File: config.mk
export PLATFORM = ihp-sg13g2
export DESIGN_NAME = apb_event_arbiter
export DESIGN_NICKNAME = d
export VERILOG_FILES = /design/src/rtl/apb_evt_pkg.sv /design/src/rtl/rr_arbiter.sv /design/src/rtl/apb_event_arbiter.sv
export SDC_FILE = /design/constraint.sdc
export NUM_CORES = 1
export LEC_CHECK = 0
export BUFFER_PORTS_ARGS = -buffer_cell sg13g2_buf_2
export CORE_ASPECT_RATIO = 0.7
export CORE_MARGIN = 20
export CORE_UTILIZATION = 30
export DETAILED_ROUTE_END_ITERATION = 7
export PLACE_DENSITY_LB_ADDON = 0.15
export SYNTH_ARGS = -nofsm -noshare
export SYNTH_HDL_FRONTEND = slang
export SYNTH_SLANG_ARGS = --single-unit
File: constraint.sdc
create_clock -name clk -period 3.4 [get_ports clk]
set_input_delay 0.17 -clock clk [delete_from_list [all_inputs] [get_ports clk]]
set_output_delay 0.17 -clock clk [all_outputs]
set_load 0.005 [all_outputs]
File: src/rtl/apb_evt_pkg.sv
// Shared types and constants for the APB event arbiter.
package apb_evt_pkg;

   // Bus-side protocol state of the single APB write master.
   typedef enum logic [1:0] {
      IDLE   = 2'd0,
      SETUP  = 2'd1,
      ACCESS = 2'd2
   } state_t;

   // The block only ever issues writes.
   localparam logic APB_WRITE = 1'b1;

endpackage

File: src/rtl/rr_arbiter.sv
// Combinational round-robin arbiter: the first requester after last_grant wins.
module rr_arbiter #(
   parameter  int N     = 4,
   localparam int IDX_W = (N > 1) ? $clog2(N) : 1
) (
   input  logic [N-1:0]     req,
   input  logic [IDX_W-1:0] last_grant,
   output logic             gnt_valid,
   output logic [IDX_W-1:0] gnt_idx
);

   logic [IDX_W-1:0] cand;

   // Walk indices last_grant+1 .. last_grant+N (mod N); the first set request wins.
   always_comb begin
      gnt_valid = 1'b0;
      gnt_idx   = '0;
      cand      = '0;
      for (int i = 1; i <= N; i++) begin
         cand = IDX_W'((int'(last_grant) + i) % N);
         if (!gnt_valid && req[cand]) begin
            gnt_valid = 1'b1;
            gnt_idx   = cand;
         end
      end
   end

endmodule

File: src/rtl/apb_event_arbiter.sv
// Per-source saturating event counters drained by round-robin APB writes.
module apb_event_arbiter
   import apb_evt_pkg::*;
#(
   parameter int          NUM_SRC     = 4,
   parameter int          CNT_W       = 16,
   parameter logic [31:0] BASE_ADDR   = 32'h4000_0000,
   parameter logic [31:0] ADDR_STRIDE = 32'h0000_0100
) (
   input  logic               clk,
   input  logic               reset,
   input  logic [NUM_SRC-1:0] event_i,
   output logic               apb_psel_o,
   output logic               apb_penable_o,
   output logic [31:0]        apb_paddr_o,
   output logic               apb_pwrite_o,
   output logic [31:0]        apb_pwdata_o,
   input  logic               apb_pready_i,
   output logic [NUM_SRC-1:0] overflow_o,
   output logic               busy_o
);

   localparam int              IDX_W   = (NUM_SRC > 1) ? $clog2(NUM_SRC) : 1;
   localparam logic [CNT_W-1:0] CNT_MAX = '1;

   state_t             state;
   state_t             state_next;
   logic               grant;
   logic               gnt_valid;
   logic [IDX_W-1:0]   gnt_idx;
   logic [IDX_W-1:0]   last_grant;
   logic [NUM_SRC-1:0] pend;
   logic [CNT_W-1:0]   cnt [NUM_SRC];
   logic [31:0]        paddr;
   logic [31:0]        pwdata;

   genvar gi;
   generate
      for (gi = 0; gi < NUM_SRC; gi++) begin : g_src
         logic [CNT_W-1:0] count;
         logic             ovf;
         logic             snap;
         logic             sat;

         assign snap      = grant && (gnt_idx == IDX_W'(gi));
         assign sat       = (count == CNT_MAX);
         assign cnt[gi]   = count;
         assign pend[gi]  = (count != '0);
         assign overflow_o[gi] = ovf;

         // Count events; a snapshot restarts the count with this cycle's event so
         // nothing is lost. Saturated events set the sticky overflow flag, which a
         // snapshot clears (on the snapshot edge the event lands in the new count).
         always_ff @(posedge clk) begin
            if (!reset) begin
               count <= '0;
               ovf   <= 1'b0;
            end else begin
               if (snap) begin
                  count <= CNT_W'(event_i[gi]);
               end else if (event_i[gi] && !sat) begin
                  count <= count + 1'b1;
               end
               if (event_i[gi] && sat && !snap) begin
                  ovf <= 1'b1;
               end else if (snap) begin
                  ovf <= 1'b0;
               end
            end
         end
      end
   endgenerate

   rr_arbiter #(
      .N (NUM_SRC)
   ) u_rr (
      .req        (pend),
      .last_grant (last_grant),
      .gnt_valid  (gnt_valid),
      .gnt_idx    (gnt_idx)
   );

   // FSM state register.
   always_ff @(posedge clk) begin
      if (!reset) begin
         state <= IDLE;
      end else begin
         state <= state_next;
      end
   end

   // Next state, grant strobe and APB control outputs.
   always_comb begin
      state_next    = state;
      grant         = 1'b0;
      apb_psel_o    = 1'b0;
      apb_penable_o = 1'b0;
      apb_pwrite_o  = 1'b0;
      busy_o        = 1'b0;
      case (state)
         IDLE: begin
            if (gnt_valid) begin
               grant      = 1'b1;
               state_next = SETUP;
            end
         end
         SETUP: begin
            apb_psel_o   = 1'b1;
            apb_pwrite_o = APB_WRITE;
            busy_o       = 1'b1;
            state_next   = ACCESS;
         end
         ACCESS: begin
            apb_psel_o    = 1'b1;
            apb_penable_o = 1'b1;
            apb_pwrite_o  = APB_WRITE;
            busy_o        = 1'b1;
            if (apb_pready_i) begin
               if (gnt_valid) begin
                  grant      = 1'b1;
                  state_next = SETUP;
               end else begin
                  state_next = IDLE;
               end
            end
         end
         default: state_next = IDLE;
      endcase
   end

   // Snapshot address/data on the grant edge; held until the next grant.
   always_ff @(posedge clk) begin
      if (!reset) begin
         paddr      <= '0;
         pwdata     <= '0;
         last_grant <= IDX_W'(NUM_SRC - 1);
      end else if (grant) begin
         paddr      <= BASE_ADDR + (32'(gnt_idx) * ADDR_STRIDE);
         pwdata     <= 32'(cnt[gnt_idx]);
         last_grant <= gnt_idx;
      end
   end

   assign apb_paddr_o  = paddr;
   assign apb_pwdata_o = pwdata;

endmodule

# ---- Word level (Yosys, flattened, before mapping)
# Index checks and enable logic that the tools add are counted.
dict set report word_totals {
  latchBits 0
  output_inout_bits 72
  word_cells 137
  n_memories 0
  register_bits 120
  ram_bits 0
  romBits 0
}
dict set report classes {
  n_div 0
  muxes 44
  shifts 0
  n_eq_ne 11
  n_addsub 9
  n_reduce_logical 50
  n_mul 0
  order_cmp 5
  bitwise 2
}
# operator n
set ops {}
lappend ops {{$add 16x1->16 const B} 4}
lappend ops {{$eq 16x16->1 const B} 4}
lappend ops {{$reduce_bool 16->1} 4}
lappend ops {{$add 31x10->32 const A} 1}
lappend ops {{$bmux 16 s2} 1}
lappend ops {{$mux 16} 2}
lappend ops {{$mux 1} 29}
lappend ops {{$logic_and 1x1->1} 19}
lappend ops {{$reduce_bool 2->1} 8}
lappend ops {{$lt 2x3->1 const B} 4}
lappend ops {{$mux 2} 6}
lappend ops {{$logic_not 1->1} 11}
lappend ops {{$reduce_or 2->1} 5}
lappend ops {{$bmux 1 s2} 4}
lappend ops {{$eq 2x2->1 const B} 3}
lappend ops {{$pmux 2 s3} 1}
lappend ops {{$add 2x1->2 const B} 2}
lappend ops {{$add 2x2->2 const B} 2}
lappend ops {{$eq 2x1->1 const B} 2}
lappend ops {{$logic_not 2->1} 2}
lappend ops {{$ne 2x2->1 const B} 2}
lappend ops {{$ge 3x3->1 const B} 1}
lappend ops {{$not 2->3} 1}
lappend ops {{$pmux 1 s2} 1}
lappend ops {{2 further kinds} 2}

# ---- Depth between registers and ports, before layout
# Gate-level depths: netlist of run 1.
dict set report depth {
  word_depth 20
  ltp_mapped 13
}

# ---- Cells and area by module
# Synthesis of run 1 repeated with hierarchy kept, for this count alone.
dict set report hier_totals {
  hier_cells 614
  area_unflattened_um2 9723.3
}
# module cells_per_inst instances area_per_inst_um2 seq_area_each_um2
set modules_own_cells {}
lappend modules_own_cells {apb_event_arbiter 599 1 9574.6 4458.0}
lappend modules_own_cells {rr_arbiter 15 1 148.7 0.0}

# ---- Least setup slack after synthesis of run 1
# OpenSTA, ideal clock, no wires.
dict set report synth_timing {
  kind {reg2reg}
  from {register g_src[3].count[14]}
  to {register pwdata[5], in the netlist apb_pwdata_o[5]}
  required_time_ps 3262
  setup_time_ps 138
  arrival_time_ps 1423
  slack_ps 1839
  path_stages_with_launch 13
  cell_sequence {dfrbpq_1 > buf_8 > nor4_2 > nand4_1 > buf_4 > a22oi_1 > mux2_1 > buf_8 > and2_1 > buf_8 > buf_16 > mux2_1 > a221oi_1}
}
dict set report synth_via {
  elab_chain_cells 17
  word_cells_on_any_way 30
  classes_between {mux: 22; bitwise: 1; reduce/logical: 7}
}
# element line_no
set synth_lines {}
lappend synth_lines {{from (decl)} apb_event_arbiter.sv:40} ;# logic [CNT_W-1:0] count;
lappend synth_lines {{from (signal assigned)} apb_event_arbiter.sv:60} ;# count <= CNT_W'(event_i[gi]);
lappend synth_lines {{from (signal assigned)} apb_event_arbiter.sv:62} ;# count <= count + 1'b1;
lappend synth_lines {{$reduce_bool 16->1 *} apb_event_arbiter.sv:48} ;# assign pend[gi] = (count != '0);
lappend synth_lines {{$bmux 1 s2} rr_arbiter.sv:21} ;# if (!gnt_valid && req[cand]) begin
lappend synth_lines {{$mux 1 (not written as such)} rr_arbiter.sv:21}
lappend synth_lines {{$mux 1} rr_arbiter.sv:21}
lappend synth_lines {{$logic_not 1->1} rr_arbiter.sv:21}
lappend synth_lines {{$logic_and 1x1->1} rr_arbiter.sv:21}
lappend synth_lines {{$mux 1} rr_arbiter.sv:21}
lappend synth_lines {{$logic_not 1->1} rr_arbiter.sv:21}
lappend synth_lines {{$logic_and 1x1->1} rr_arbiter.sv:21}
lappend synth_lines {{$mux 1} rr_arbiter.sv:21}
lappend synth_lines {{$logic_not 1->1} rr_arbiter.sv:21}
lappend synth_lines {{$logic_and 1x1->1} rr_arbiter.sv:21}
lappend synth_lines {{$mux 2} rr_arbiter.sv:21}
lappend synth_lines {{$not 2->3 (not written as such)} apb_event_arbiter.sv:139} ;# pwdata <= 32'(cnt[gnt_idx]);
lappend synth_lines {{$bmux 16 s2} apb_event_arbiter.sv:139}
lappend synth_lines {{$mux 16 (not written as such) (2 in series)} apb_event_arbiter.sv:139}
lappend synth_lines {{to (signal assigned)} apb_event_arbiter.sv:139}
lappend synth_lines {{to (decl)} apb_event_arbiter.sv:35} ;# logic [31:0] pwdata;
# Every way passes the cells marked *; elsewhere a longest branch is shown, timed or not. The select of a mux whose other input is x is not followed.
# A chain may end at the register's enable or synchronous reset.

# ---- Final worst setup path of run 1
dict set report layout_timing {
  from {register g_src[1].count[4]}
  to {register pwdata[4], in the netlist apb_pwdata_o[4]}
}
dict set report layout_via {
  elab_chain_cells 17
  word_cells_on_any_way 30
  classes_between {mux: 22; bitwise: 1; reduce/logical: 7}
}
# element line_no
set layout_lines {}
lappend layout_lines {{from (decl)} apb_event_arbiter.sv:40}
lappend layout_lines {{from (signal assigned)} apb_event_arbiter.sv:60}
lappend layout_lines {{from (signal assigned)} apb_event_arbiter.sv:62}
lappend layout_lines {{$reduce_bool 16->1} apb_event_arbiter.sv:48}
lappend layout_lines {{$bmux 1 s2} rr_arbiter.sv:21}
lappend layout_lines {{$mux 1 (not written as such)} rr_arbiter.sv:21}
lappend layout_lines {{$mux 1} rr_arbiter.sv:21}
lappend layout_lines {{$logic_not 1->1} rr_arbiter.sv:21}
lappend layout_lines {{$logic_and 1x1->1} rr_arbiter.sv:21}
lappend layout_lines {{$mux 1} rr_arbiter.sv:21}
lappend layout_lines {{$logic_not 1->1} rr_arbiter.sv:21}
lappend layout_lines {{$logic_and 1x1->1} rr_arbiter.sv:21}
lappend layout_lines {{$mux 1} rr_arbiter.sv:21}
lappend layout_lines {{$logic_not 1->1} rr_arbiter.sv:21}
lappend layout_lines {{$logic_and 1x1->1} rr_arbiter.sv:21}
lappend layout_lines {{$mux 2} rr_arbiter.sv:21}
lappend layout_lines {{$not 2->3 (not written as such)} apb_event_arbiter.sv:139}
lappend layout_lines {{$bmux 16 s2} apb_event_arbiter.sv:139}
lappend layout_lines {{$mux 16 (not written as such) (2 in series)} apb_event_arbiter.sv:139}
# Parallel ways exist; a longest one is shown, timed or not. The select of a mux whose other input is x is not followed.

==> results.tsv, run 1 <==
metric	value	unit
path_delay_family	simple AND/OR/NAND/NOR gates	
instances_no_fill	741	
cp.arrival	2620	ps
netlist.area_leader.share	44.1	%
drt_iter0_drc	148	
cts_setup_buffers	0	
synthToLayoutAreaGrowth	11.8	%
synthTopCellsByArea	dfrbpq_1 44%, xnor2_1 4.6%, buf_1 4.3%, nor4_2 3.9%, nor2_1 3.8%	
r2r_start	g_src[1].count[4]	
p_total	3.95	mW
ys_types	37	
syn-instance-count	621	
grt_pass1_wl	33000	µm
run_status	finished with violations	
critical_path.endpoint_type	flop	
fp.dieH	194	µm
place_hpwl	17800	µm
cp_cell_sequence	nor4_2, nand4_1, o21ai_1, and2_1, buf_1, buf_1, mux2_1, a221oi_1	
place_inst	719	
clk_latency	320	ps
initial_core_util	31.3	%
tightest_slew	477	ps
crit_path_top_delay_cell	nand4_1	
diodes	0	
critPathBufInv	2	
rr_worst_depth	8	
fmax	406	MHz
cts_resized	0	
dpl_cell_area	10500	µm²
vdd_drop_max	0.00187	V
postRouteAntennaNets	0	
rows	39	
cp.required	3560	ps
tritoncts	built	
dr.pass1.iters	4	
fin_area	11300	µm²
cts.sinks	91	
overflow	0	
grt_pass1_vias	4574	
routed-via-count	4280	
period_needed	2460	ps
coreArea	32300	µm²
drc	0	
drv_cap	0	
synth-seq-cells	91	
antenna_found_initial	0	
htreeDepth	4	
worstReg2RegEnd	apb_pwdata_o[4]	
leakagePower	1360	nW
holdPathEnd	g_src[2].count[0]	
syn_avg_cell_area	16.3	µm²
vias_per_cell	5.78	
synthFlopType	dfrbpq_1	
globalRouteTotalUtil	5.95	%
hold_start	event_i[2]	
period_share	72.5	%
final_cell_mix	91 x dfrbpq_1, 91 x tiehi, 53 x nor2_1, 45 x tielo, 42 x inv_1	
layout-drive-gt1-share	12.6	%
cellPowerDensity	350	nW/µm²
syn_area	10100	µm²
fin_setup_tns	0	ps
maxSlewHeadroom	81.0	%
hp-class	in2reg	
crit_fanout	8	
drv_slew	0	
hold_viol_final	0	
r2r_slack	940	ps
hold_depth	3	
yosysTopAreaCell	dfrbpq_1	
yosysWarnings	1	
rsz0062_at_grt	false	
ys_seq_area_share	44.1	%
cts_buffer_depth	2	
worstSetupStartpointType	flop	
wirelength	21900	µm
cts-hold-fix-buffers	0	
num-nets-final	745	
routabilityCongestion	0.491	
grt_start_max_net_pins	17	
io_buffers	33	
slowest_delay	400	ps
cts_root_buf	buf_8	
skew	23.5	ps
setup_viol	0	
path_class	reg2reg	
violations	max-fanout violations	
ioPinCount	79	
cts.clk_slew.worst_paths	30	ps
die_w	259	µm
taps	0	
die_area	50200	µm²
routedWlPerCell	29.6	µm
fanout_violations	1	
crit_top_cell	buf_1	
cts_buffers	17	
[cell usage after synthesis (2+ instances only)]
cell type	n
nand3b_1	4
nor4_1	4
a22oi_1	3
nor3_1	12
o21ai_1	35
xor2_1	20
a21o_1	3
nor2_1	53
a21oi_1	34
xnor2_1	32
nand2_1	34
nor2b_1	5
inv_1	37
buf_16	2
buf_1	60
buf_4	14
nand3_1	26
dfrbpq_1	91
nor3_2	2
buf_8	10
and4_1	9
nand2b_1	5
mux2_1	13
nand4_1	22
and3_1	8
a221oi_1	19
nor4_2	18
and2_1	6
buf_2	10
or2_1	3
nor2_2	21
[logic make-up after synthesis]
logic type             after synthesis  synth area share, %
XOR/XNOR                            52                 7.46
AO/OA/AOI/OAI                       94                 9.62
multiplexers                        13                 2.33
AND/OR/NAND/NOR                    236                 23.9
buffers and inverters              133                 12.4
other                                2                0.144
flip-flops                          91                 44.1
[cell type report]
type | instances | area, µm²
timing repair buffer | 60 | 495
fill | 2067 | 21000
sequential | 91 | 4460
tie | 136 | 987
clock inverter | 5 | 27.2
inverter | 37 | 201
multi-input combinational | 395 | 4380
clock buffer | 17 | 749
[stage by stage]
step	util [%]	setup slack, ps	hold WS (ps)
6_report	35.0	936	77.0
5_1_grt	35.0	776	60.1
4_1_cts	35.0	968	57.1
3_5_place_dp	32.6	1010	287
3_3_place_gp	32.6	1090	280
2_1_floorplan	-	1840	260
[per-layer routing]
metal	up-vias	routed length, µm	track usage (%)
Metal3	53	11100	11.1
Metal4	0	260	0
Metal5	-	0	0
Metal2	1981	10600	12.9
Metal1	2246	-	-
[power breakdown]
part	internal, mW	switching, mW	total [mW]
sequential	1.63	0.0724	1.70
clock	0.710	0.350	1.06
combinational	0.417	0.768	1.19
total	2.76	1.19	3.95
[worst max path at each step]
stage | from | endpoint | slack [ps] | depth (start not counted)
after floorplan | g_src[3].count[14] | apb_pwdata_o[5] | 1840 | 12
after global placement | g_src[1].count[4] | apb_pwdata_o[3] | 1090 | 8
after detailed placement | g_src[1].count[1] | apb_pwdata_o[1] | 1010 | 8
after CTS | g_src[1].count[1] | apb_pwdata_o[4] | 970 | 8
after global routing | g_src[3].count[12] | apb_pwdata_o[4] | 780 | 8
final | g_src[1].count[4] | apb_pwdata_o[4] | 940 | 8
[sequential cells by signal, summed over array words and instances (netlist names)]
name and flops:
apb_paddr_o 3, apb_pwdata_o 16, g_src.count 64, g_src.ovf 4, last_grant 2, state 2
[worst reg2reg max path, stage delays in order, from the launching register on]
cell and delay [ps]:
dfrbpq_1 240, nor4_2 190, nand4_1 400, o21ai_1 400, and2_1 260, buf_1 220
buf_1 240, mux2_1 210, a221oi_1 160
(Power assumes the default switching activity.)
==> inputs of run 2 (changes only) <==
--- a/config.mk
+++ b/config.mk
@@ -5,6 +5,7 @@
 export SDC_FILE = /design/constraint.sdc
 export NUM_CORES = 1
 export LEC_CHECK = 0
+export ABC_AREA = 1
 export BUFFER_PORTS_ARGS = -buffer_cell sg13g2_buf_2
 export CORE_ASPECT_RATIO = 0.7
 export CORE_MARGIN = 20
==> constraint.sdc (replaced) <==
create_clock -name clk -period 2.5 [get_ports clk]
set_input_delay 0.125 -clock clk [delete_from_list [all_inputs] [get_ports clk]]
set_output_delay 0.125 -clock clk [all_outputs]
set_load 0.005 [all_outputs]
==> results.tsv, run 2 <==
metric	value	unit	change
run_status	finished with violations		
violations	max-fanout violations		
multi_input_area	4970	µm²	+13%
num-nets-final	915		+23%
maxSlewHeadroom	89.6	%	+8.7 points
holdPathEnd	g_src[1].count[0]		
taps	0		unchanged
cp_cell_sequence	nor2_1, nand2_2, nor2_2, nand3_1, nand2_1, nand2_2, nor2_2, nand2_1, nand3_1, nand2_1, buf_1, nor2_2, buf_1, nand2_1, nand3_1, nor2_1, nor2_1		
yosysTopAreaCell	dfrbpq_1		
antenna_found_initial	0		unchanged
netlist.area_leader.share	42.6	%	-1.5 points
mostFrequentLayoutCell	nor2_1		
wirelength	23100	µm	+5.6%
r2r_start	g_src[0].count[5]		
routedWlPerCell	25.4	µm	-14%
ys_seq_area_share	42.6	%	-1.5 points
period_needed	2170	ps	-293 ps
diodes	0		unchanged
path_delay_family	simple AND/OR/NAND/NOR gates		
overflow	0		unchanged
cellPowerDensity	488	nW/µm²	+40%
htreeDepth	4		unchanged
layout-drive-gt1-share	15.1	%	+2.6 points
setup_viol	0		unchanged
worstSetupStartpointType	flop		
drv_cap	0		unchanged
yosysWarnings	1		unchanged
grt_pass1_wl	35300	µm	+6.9%
top_register	g_src.count		
crit_path_top_delay_cell	dfrbpq_1		
syn_avg_cell_area	13.7	µm²	-16%
skew	19.4	ps	-4.10 ps
synthTopCellsByCount	137 x nor2_1, 91 x dfrbpq_1, 90 x nand2_1		
synthTopCellsByArea	dfrbpq_1 43%, nor2_1 9.5%, nand3_1 7.3%, nand2_1 6.2%, buf_1 3.9%		
period_share	86.8	%	+14 points
place_hpwl	19100	µm	+7.5%
fanout_violations	1		unchanged
final_cell_mix	137 x nor2_1, 91 x dfrbpq_1, 91 x tiehi, 90 x nand2_1, 84 x nand3_1		
ff_latch_area	4460	µm²	unchanged
die_area	51700	µm²	+2.9%
leakagePower	1380	nW	+1.5%
p_total	5.87	mW	+49%
coreArea	33700	µm²	+4.4%
cts_root_buf	buf_8		
postRouteAntennaNets	0		unchanged
fin_setup_tns	0	ps	unchanged
grt_start_max_net_pins	17		unchanged
crit_fanout	8		unchanged
fp.dieH	196	µm	+1.4%
hold_depth	3		unchanged
rows	40		+2.6%
tightest_slew	260	ps	-218 ps
cts.clk_slew.worst_paths	30	ps	about the same
slowest_delay	240	ps	-160 ps
hold_start	event_i[1]		
rr_worst_depth	17		+9
cts_buffers	17		unchanged
cp.required	2670	ps	-890 ps
cts.sinks	91		unchanged
path_class	reg2reg		
critical_path.endpoint_type	flop		
dr.pass1.iters	4		unchanged
largest_reg_flops	64		unchanged
cts_buffer_depth	2		unchanged
initial_core_util	31.1	%	-0.26 points
io_buffers	33		unchanged
p_sw	2.05	mW	+72%
tritoncts	built		
grt_pass1_vias	5344		+17%
p_int	3.82	mW	+38%
drc	0		unchanged
crit_top_cell	nand2_1		
drt_iter0_drc	166		+12%
synth.most_common_cell	nor2_1		
clk_latency	320	ps	about the same
vias_per_cell	5.32		-8.0%
r2r_slack	330	ps	-610 ps
clkPwrFrac	24.4	%	-2.5 points
wl_metal2	10900	µm	+3.1%
power_frac_seq	39.0	%	-4.1 points
route.metal4.wl	186	µm	-28%
synthFlopType	dfrbpq_1		
worstReg2RegEnd	apb_pwdata_o[7]		
nFillCells	2278		+10%
ioPinCount	79		unchanged
switching_share	34.9	%	+4.8 points
ys_types	31		-16%
die_w	263	µm	+1.5%
cp.depth	17		+9
hold_viol_final	0		unchanged
drv_slew	0		unchanged
vdd_drop_max	0.0142	V	+660%
pwr-share-comb	36.6	%	+6.6 points
cts-hold-fix-buffers	0		unchanged
synthToLayoutAreaGrowth	14.9	%	
hp-class	in2reg		
dr_wl_metal3	12000	µm	+8.6%
syn-instance-count	763		+23%
fmax	461	MHz	+13%
synth-seq-cells	91		unchanged
syn_area	10500	µm²	+3.5%
critPathBufInv	2		unchanged
cts_setup_buffers	0		unchanged
globalRouteTotalUtil	6.05	%	+0.10 points
cp.arrival	2340	ps	-280 ps
routed-via-count	4843		+13%
routabilityCongestion	0.492		about the same
rsz0062_at_grt	false		
cts_resized	0		unchanged
==> run 2: how the worst max path moves through the flow <==
stage / startpoint / end / slack, ps
after global routing: last_grant[0] / apb_pwdata_o[7] / 20
final: g_src[0].count[5] / apb_pwdata_o[7] / 330
after CTS: g_src[0].count[2] / apb_pwdata_o[7] / 320
after floorplan: g_src[0].count[4] / g_src[2].count[8] / 1060
after detailed placement: g_src[3].count[11] / apb_pwdata_o[7] / 370
after global placement: g_src[0].count[2] / apb_pwdata_o[7] / 320
==> run 2: cells by family (layout without fill, tap and decap cells) <==
logic type	count (synthesis)	count (layout)	share of synthesized area [%]
AND/OR/NAND/NOR	472	472	40.2
buffers and inverters	123	137	9.76
flip-flops	91	91	42.6
AO/OA/AOI/OAI	63	63	5.62
XOR/XNOR	12	12	1.66
other	2	136	0.139
==> run 2: power by group through the flow <==
stage               combinational [mW]  clock [mW]  sequential (mW)
floorplan                         1.72           0             2.27
global placement                  2.16           0             2.31
detailed placement                2.14           0             2.31
CTS                               2.15        1.46             2.29
global route                      2.42        1.52             2.31
finish                            2.15        1.43             2.29
==> run 2: final cells by class <==
type,instances,area share [%]
Multi-Input combinational cell,547,41.4
Inverter,43,2.02
Clock buffer,17,6.23
Clock inverter,5,0.226
Sequential cell,91,37.1
Tie cell,136,8.21
Timing Repair Buffer,72,4.89
==> run 2: metal layers <==
layer | share of wire (%) | global-route usage, % | vias to the layer above
Metal2 | 47 | 12.2 | 2146
Metal4 | 0.80 | 0.0587 | 4
Metal3 | 52 | 11.9 | 37
Metal5 | 0.035 | 0 | -
Metal1 | - | - | 2656
==> run 2: worst reg2reg max path: cells and delay by family, from the launching register on <==
| family | cells | stage delay (ps) |
|---|---|---|
| buf+inv | 2 | 360 |
| flops | 1 | 240 |
| simple gates | 15 | 1440 |
==> run 2: per-stage QoR <==
stage                     util [%]  hold slack (ps)  setup WS [ps]  cells  area, µm²
final                         35.7             43.0            329    911      12000
after global routing          35.7             24.9           20.5    911      12000
after CTS                     35.7             25.8            325    911      12000
after detailed placement      33.4              293            369    889      11200
after global placement        33.4              285            320    889      11200
after floorplan                  -              242           1060    897      11400
==> inputs of run 3 (changes only) <==
--- a/config.mk
+++ b/config.mk
@@ -9,7 +9,7 @@
 export BUFFER_PORTS_ARGS = -buffer_cell sg13g2_buf_2
 export CORE_ASPECT_RATIO = 0.7
 export CORE_MARGIN = 20
-export CORE_UTILIZATION = 30
+export CORE_UTILIZATION = 56
 export DETAILED_ROUTE_END_ITERATION = 7
 export PLACE_DENSITY_LB_ADDON = 0.15
 export SYNTH_ARGS = -nofsm -noshare
==> results.tsv, run 3 (synthesis results as in run 2) <==
metric	value	unit	change
grt_pass1_vias	5254		-1.7%
cts_resized	0		unchanged
synthToLayoutAreaGrowth	14.8	%	
die_area	31400	µm²	-39%
fanout_violations	1		unchanged
worstReg2RegEnd	g_src[0].count[3]		
vdd_drop_max	0.0245	V	+73%
use_metal3	16.3	%	+4.4 points
drv_slew	0		unchanged
whs	55.0	ps	+12.1 ps
rows	29		-28%
cts_root_buf	buf_8		
final_cell_mix	137 x nor2_1, 91 x dfrbpq_1, 91 x tiehi, 90 x nand2_1, 84 x nand3_1		
r2r_start	g_src[0].count[0]		
antenna_found_initial	0		unchanged
initial_core_util	58.5	%	+27 points
hold_viol_final	0		unchanged
violations	max-fanout violations		
cts_buffer_depth	2		unchanged
setup_viol	0		unchanged
cp.required	2660	ps	about the same
clkPwrFrac	24.4	%	about the same
grt_start_max_net_pins	17		unchanged
ioPinCount	79		unchanged
layout-drive-gt1-share	14.8	%	-0.31 points
p_int	3.81	mW	-0.29%
p_sw	2.00	mW	-2.6%
place_hpwl	17600	µm	-7.8%
use_metal2	21.3	%	+9.2 points
cts.sinks	91		unchanged
io_buffers	33		unchanged
path_class	reg2reg		
grt_pass1_wl	33800	µm	-4.1%
cts-hold-fix-buffers	0		unchanged
drc	0		unchanged
run_status	finished with violations		
fp.dieH	154	µm	-21%
fmax	480	MHz	+4.3%
largest_reg_flops	64		unchanged
cts_setup_buffers	0		unchanged
pwr-share-comb	36.1	%	-0.5 points
power_frac_seq	39.5	%	+0.5 points
drv_cap	0		unchanged
period_share	83.3	%	-3.5 points
tightest_slew	281	ps	+21.1 ps
top_register	g_src.count		
instances_no_fill	910		-0.11%
globalRouteTotalUtil	9.37	%	+3.3 points
skew	6.75	ps	-12.6 ps
diodes	0		unchanged
dr.pass1.iters	4		unchanged
crit_fanout	8		unchanged
coreArea	17900	µm²	-47%
clk_latency	300	ps	-20 ps
gr-max-usage-layer	Metal2		
cellPowerDensity	483	nW/µm²	-1.0%
cts.clk_slew.worst_paths	30	ps	about the same
htreeDepth	4		unchanged
fin_setup_tns	0	ps	unchanged
vias_per_cell	5.53		+4.1%
cp.arrival	2240	ps	-100 ps
mostFrequentLayoutCell	nor2_1		
hold_depth	3		unchanged
use_metal4	0.313	%	+0.25 points
holdPathEnd	g_src[1].count[0]		
postRouteAntennaNets	0		unchanged
die_w	203	µm	-23%
fin_util	67.2	%	+31 points
dpl_cell_area	11200	µm²	-0.11%
cts_buffers	17		unchanged
rr_worst_depth	16		-1
wirelength	21500	µm	-6.9%
rsz0062_at_grt	false		
r2r_slack	420	ps	+90 ps
routedWlPerCell	23.7	µm	-6.8%
overflow	0		unchanged
critical_path.endpoint_type	flop		
taps	0		unchanged
hold_start	event_i[1]		
place_inst	888		-0.11%
hp-class	in2reg		
worstSetupStartpointType	flop		
switching_share	34.4	%	-0.53 points
routed-via-count	5036		+4.0%
tritoncts	built		
maxSlewHeadroom	88.8	%	-0.84 points
drt_iter0_drc	297		+79%
routabilityCongestion	0.580		+18%
period_needed	2080	ps	-88.6 ps
fin_area	12000	µm²	-0.11%
num-nets-final	914		-0.11%
leakagePower	424	nW	-69%
-- run 3: routing by layer --
layer,up-vias,wire length [µm]
Metal2,2244,10200
Metal4,2,787
Metal5,-,47
Metal3,136,10500
Metal1,2654,-
-- run 3: critical path, cell delays in order (launching register included) --
cell and delay [ps]:
dfrbpq_1 240, nor2_1 90, nand2_1 80, nor2_2 110
nand3_1 150, nand2_2 80, nand2_2 60, nand2_2 60
nand2_1 80, nand3_1 50, nand2_1 190, buf_1 170
buf_1 130, nand3_1 80, nand2_2 70, buf_1 160
nor3_1 140
-- run 3: worst max path at each step --
stage	start	endpoint	slack (ps)	cells past startpoint
floorplan	g_src[0].count[4]	g_src[2].count[8]	1060	15
global placement	g_src[3].count[5]	g_src[0].count[14]	560	17
detailed placement	g_src[3].count[5]	g_src[0].count[14]	470	17
CTS	g_src[0].count[8]	g_src[0].count[14]	460	16
global route	g_src[0].count[8]	g_src[0].count[14]	230	16
finish	g_src[0].count[0]	g_src[0].count[3]	420	16
-- run 3: layout make-up --
class,instances,area (µm²)
inverter,43,243
clock buffer,17,749
clock inverter,5,27.2
timing repair buffer,71,575
fill,906,5880
tie,136,987
sequential,91,4460
multi-input combinational,547,4970
-- run 3: metrics by stage --
step / setup WS [ps] / total power, mW
2_1_floorplan: 1060 / 4.00
3_3_place_gp: 563 / 4.26
3_5_place_dp: 467 / 4.33
4_1_cts: 462 / 5.76
5_1_grt: 234 / 6.08
6_report: 418 / 5.80
-- run 3: power by group through the flow --
stage / Sequential [mW] / Clock [mW] / Combinational, mW
6_report: 2.29 / 1.42 / 2.09
5_1_grt: 2.31 / 1.50 / 2.28
4_1_cts: 2.29 / 1.44 / 2.03
3_5_place_dp: 2.31 / 0 / 2.02
3_3_place_gp: 2.30 / 0 / 1.96
2_1_floorplan: 2.27 / 0 / 1.72
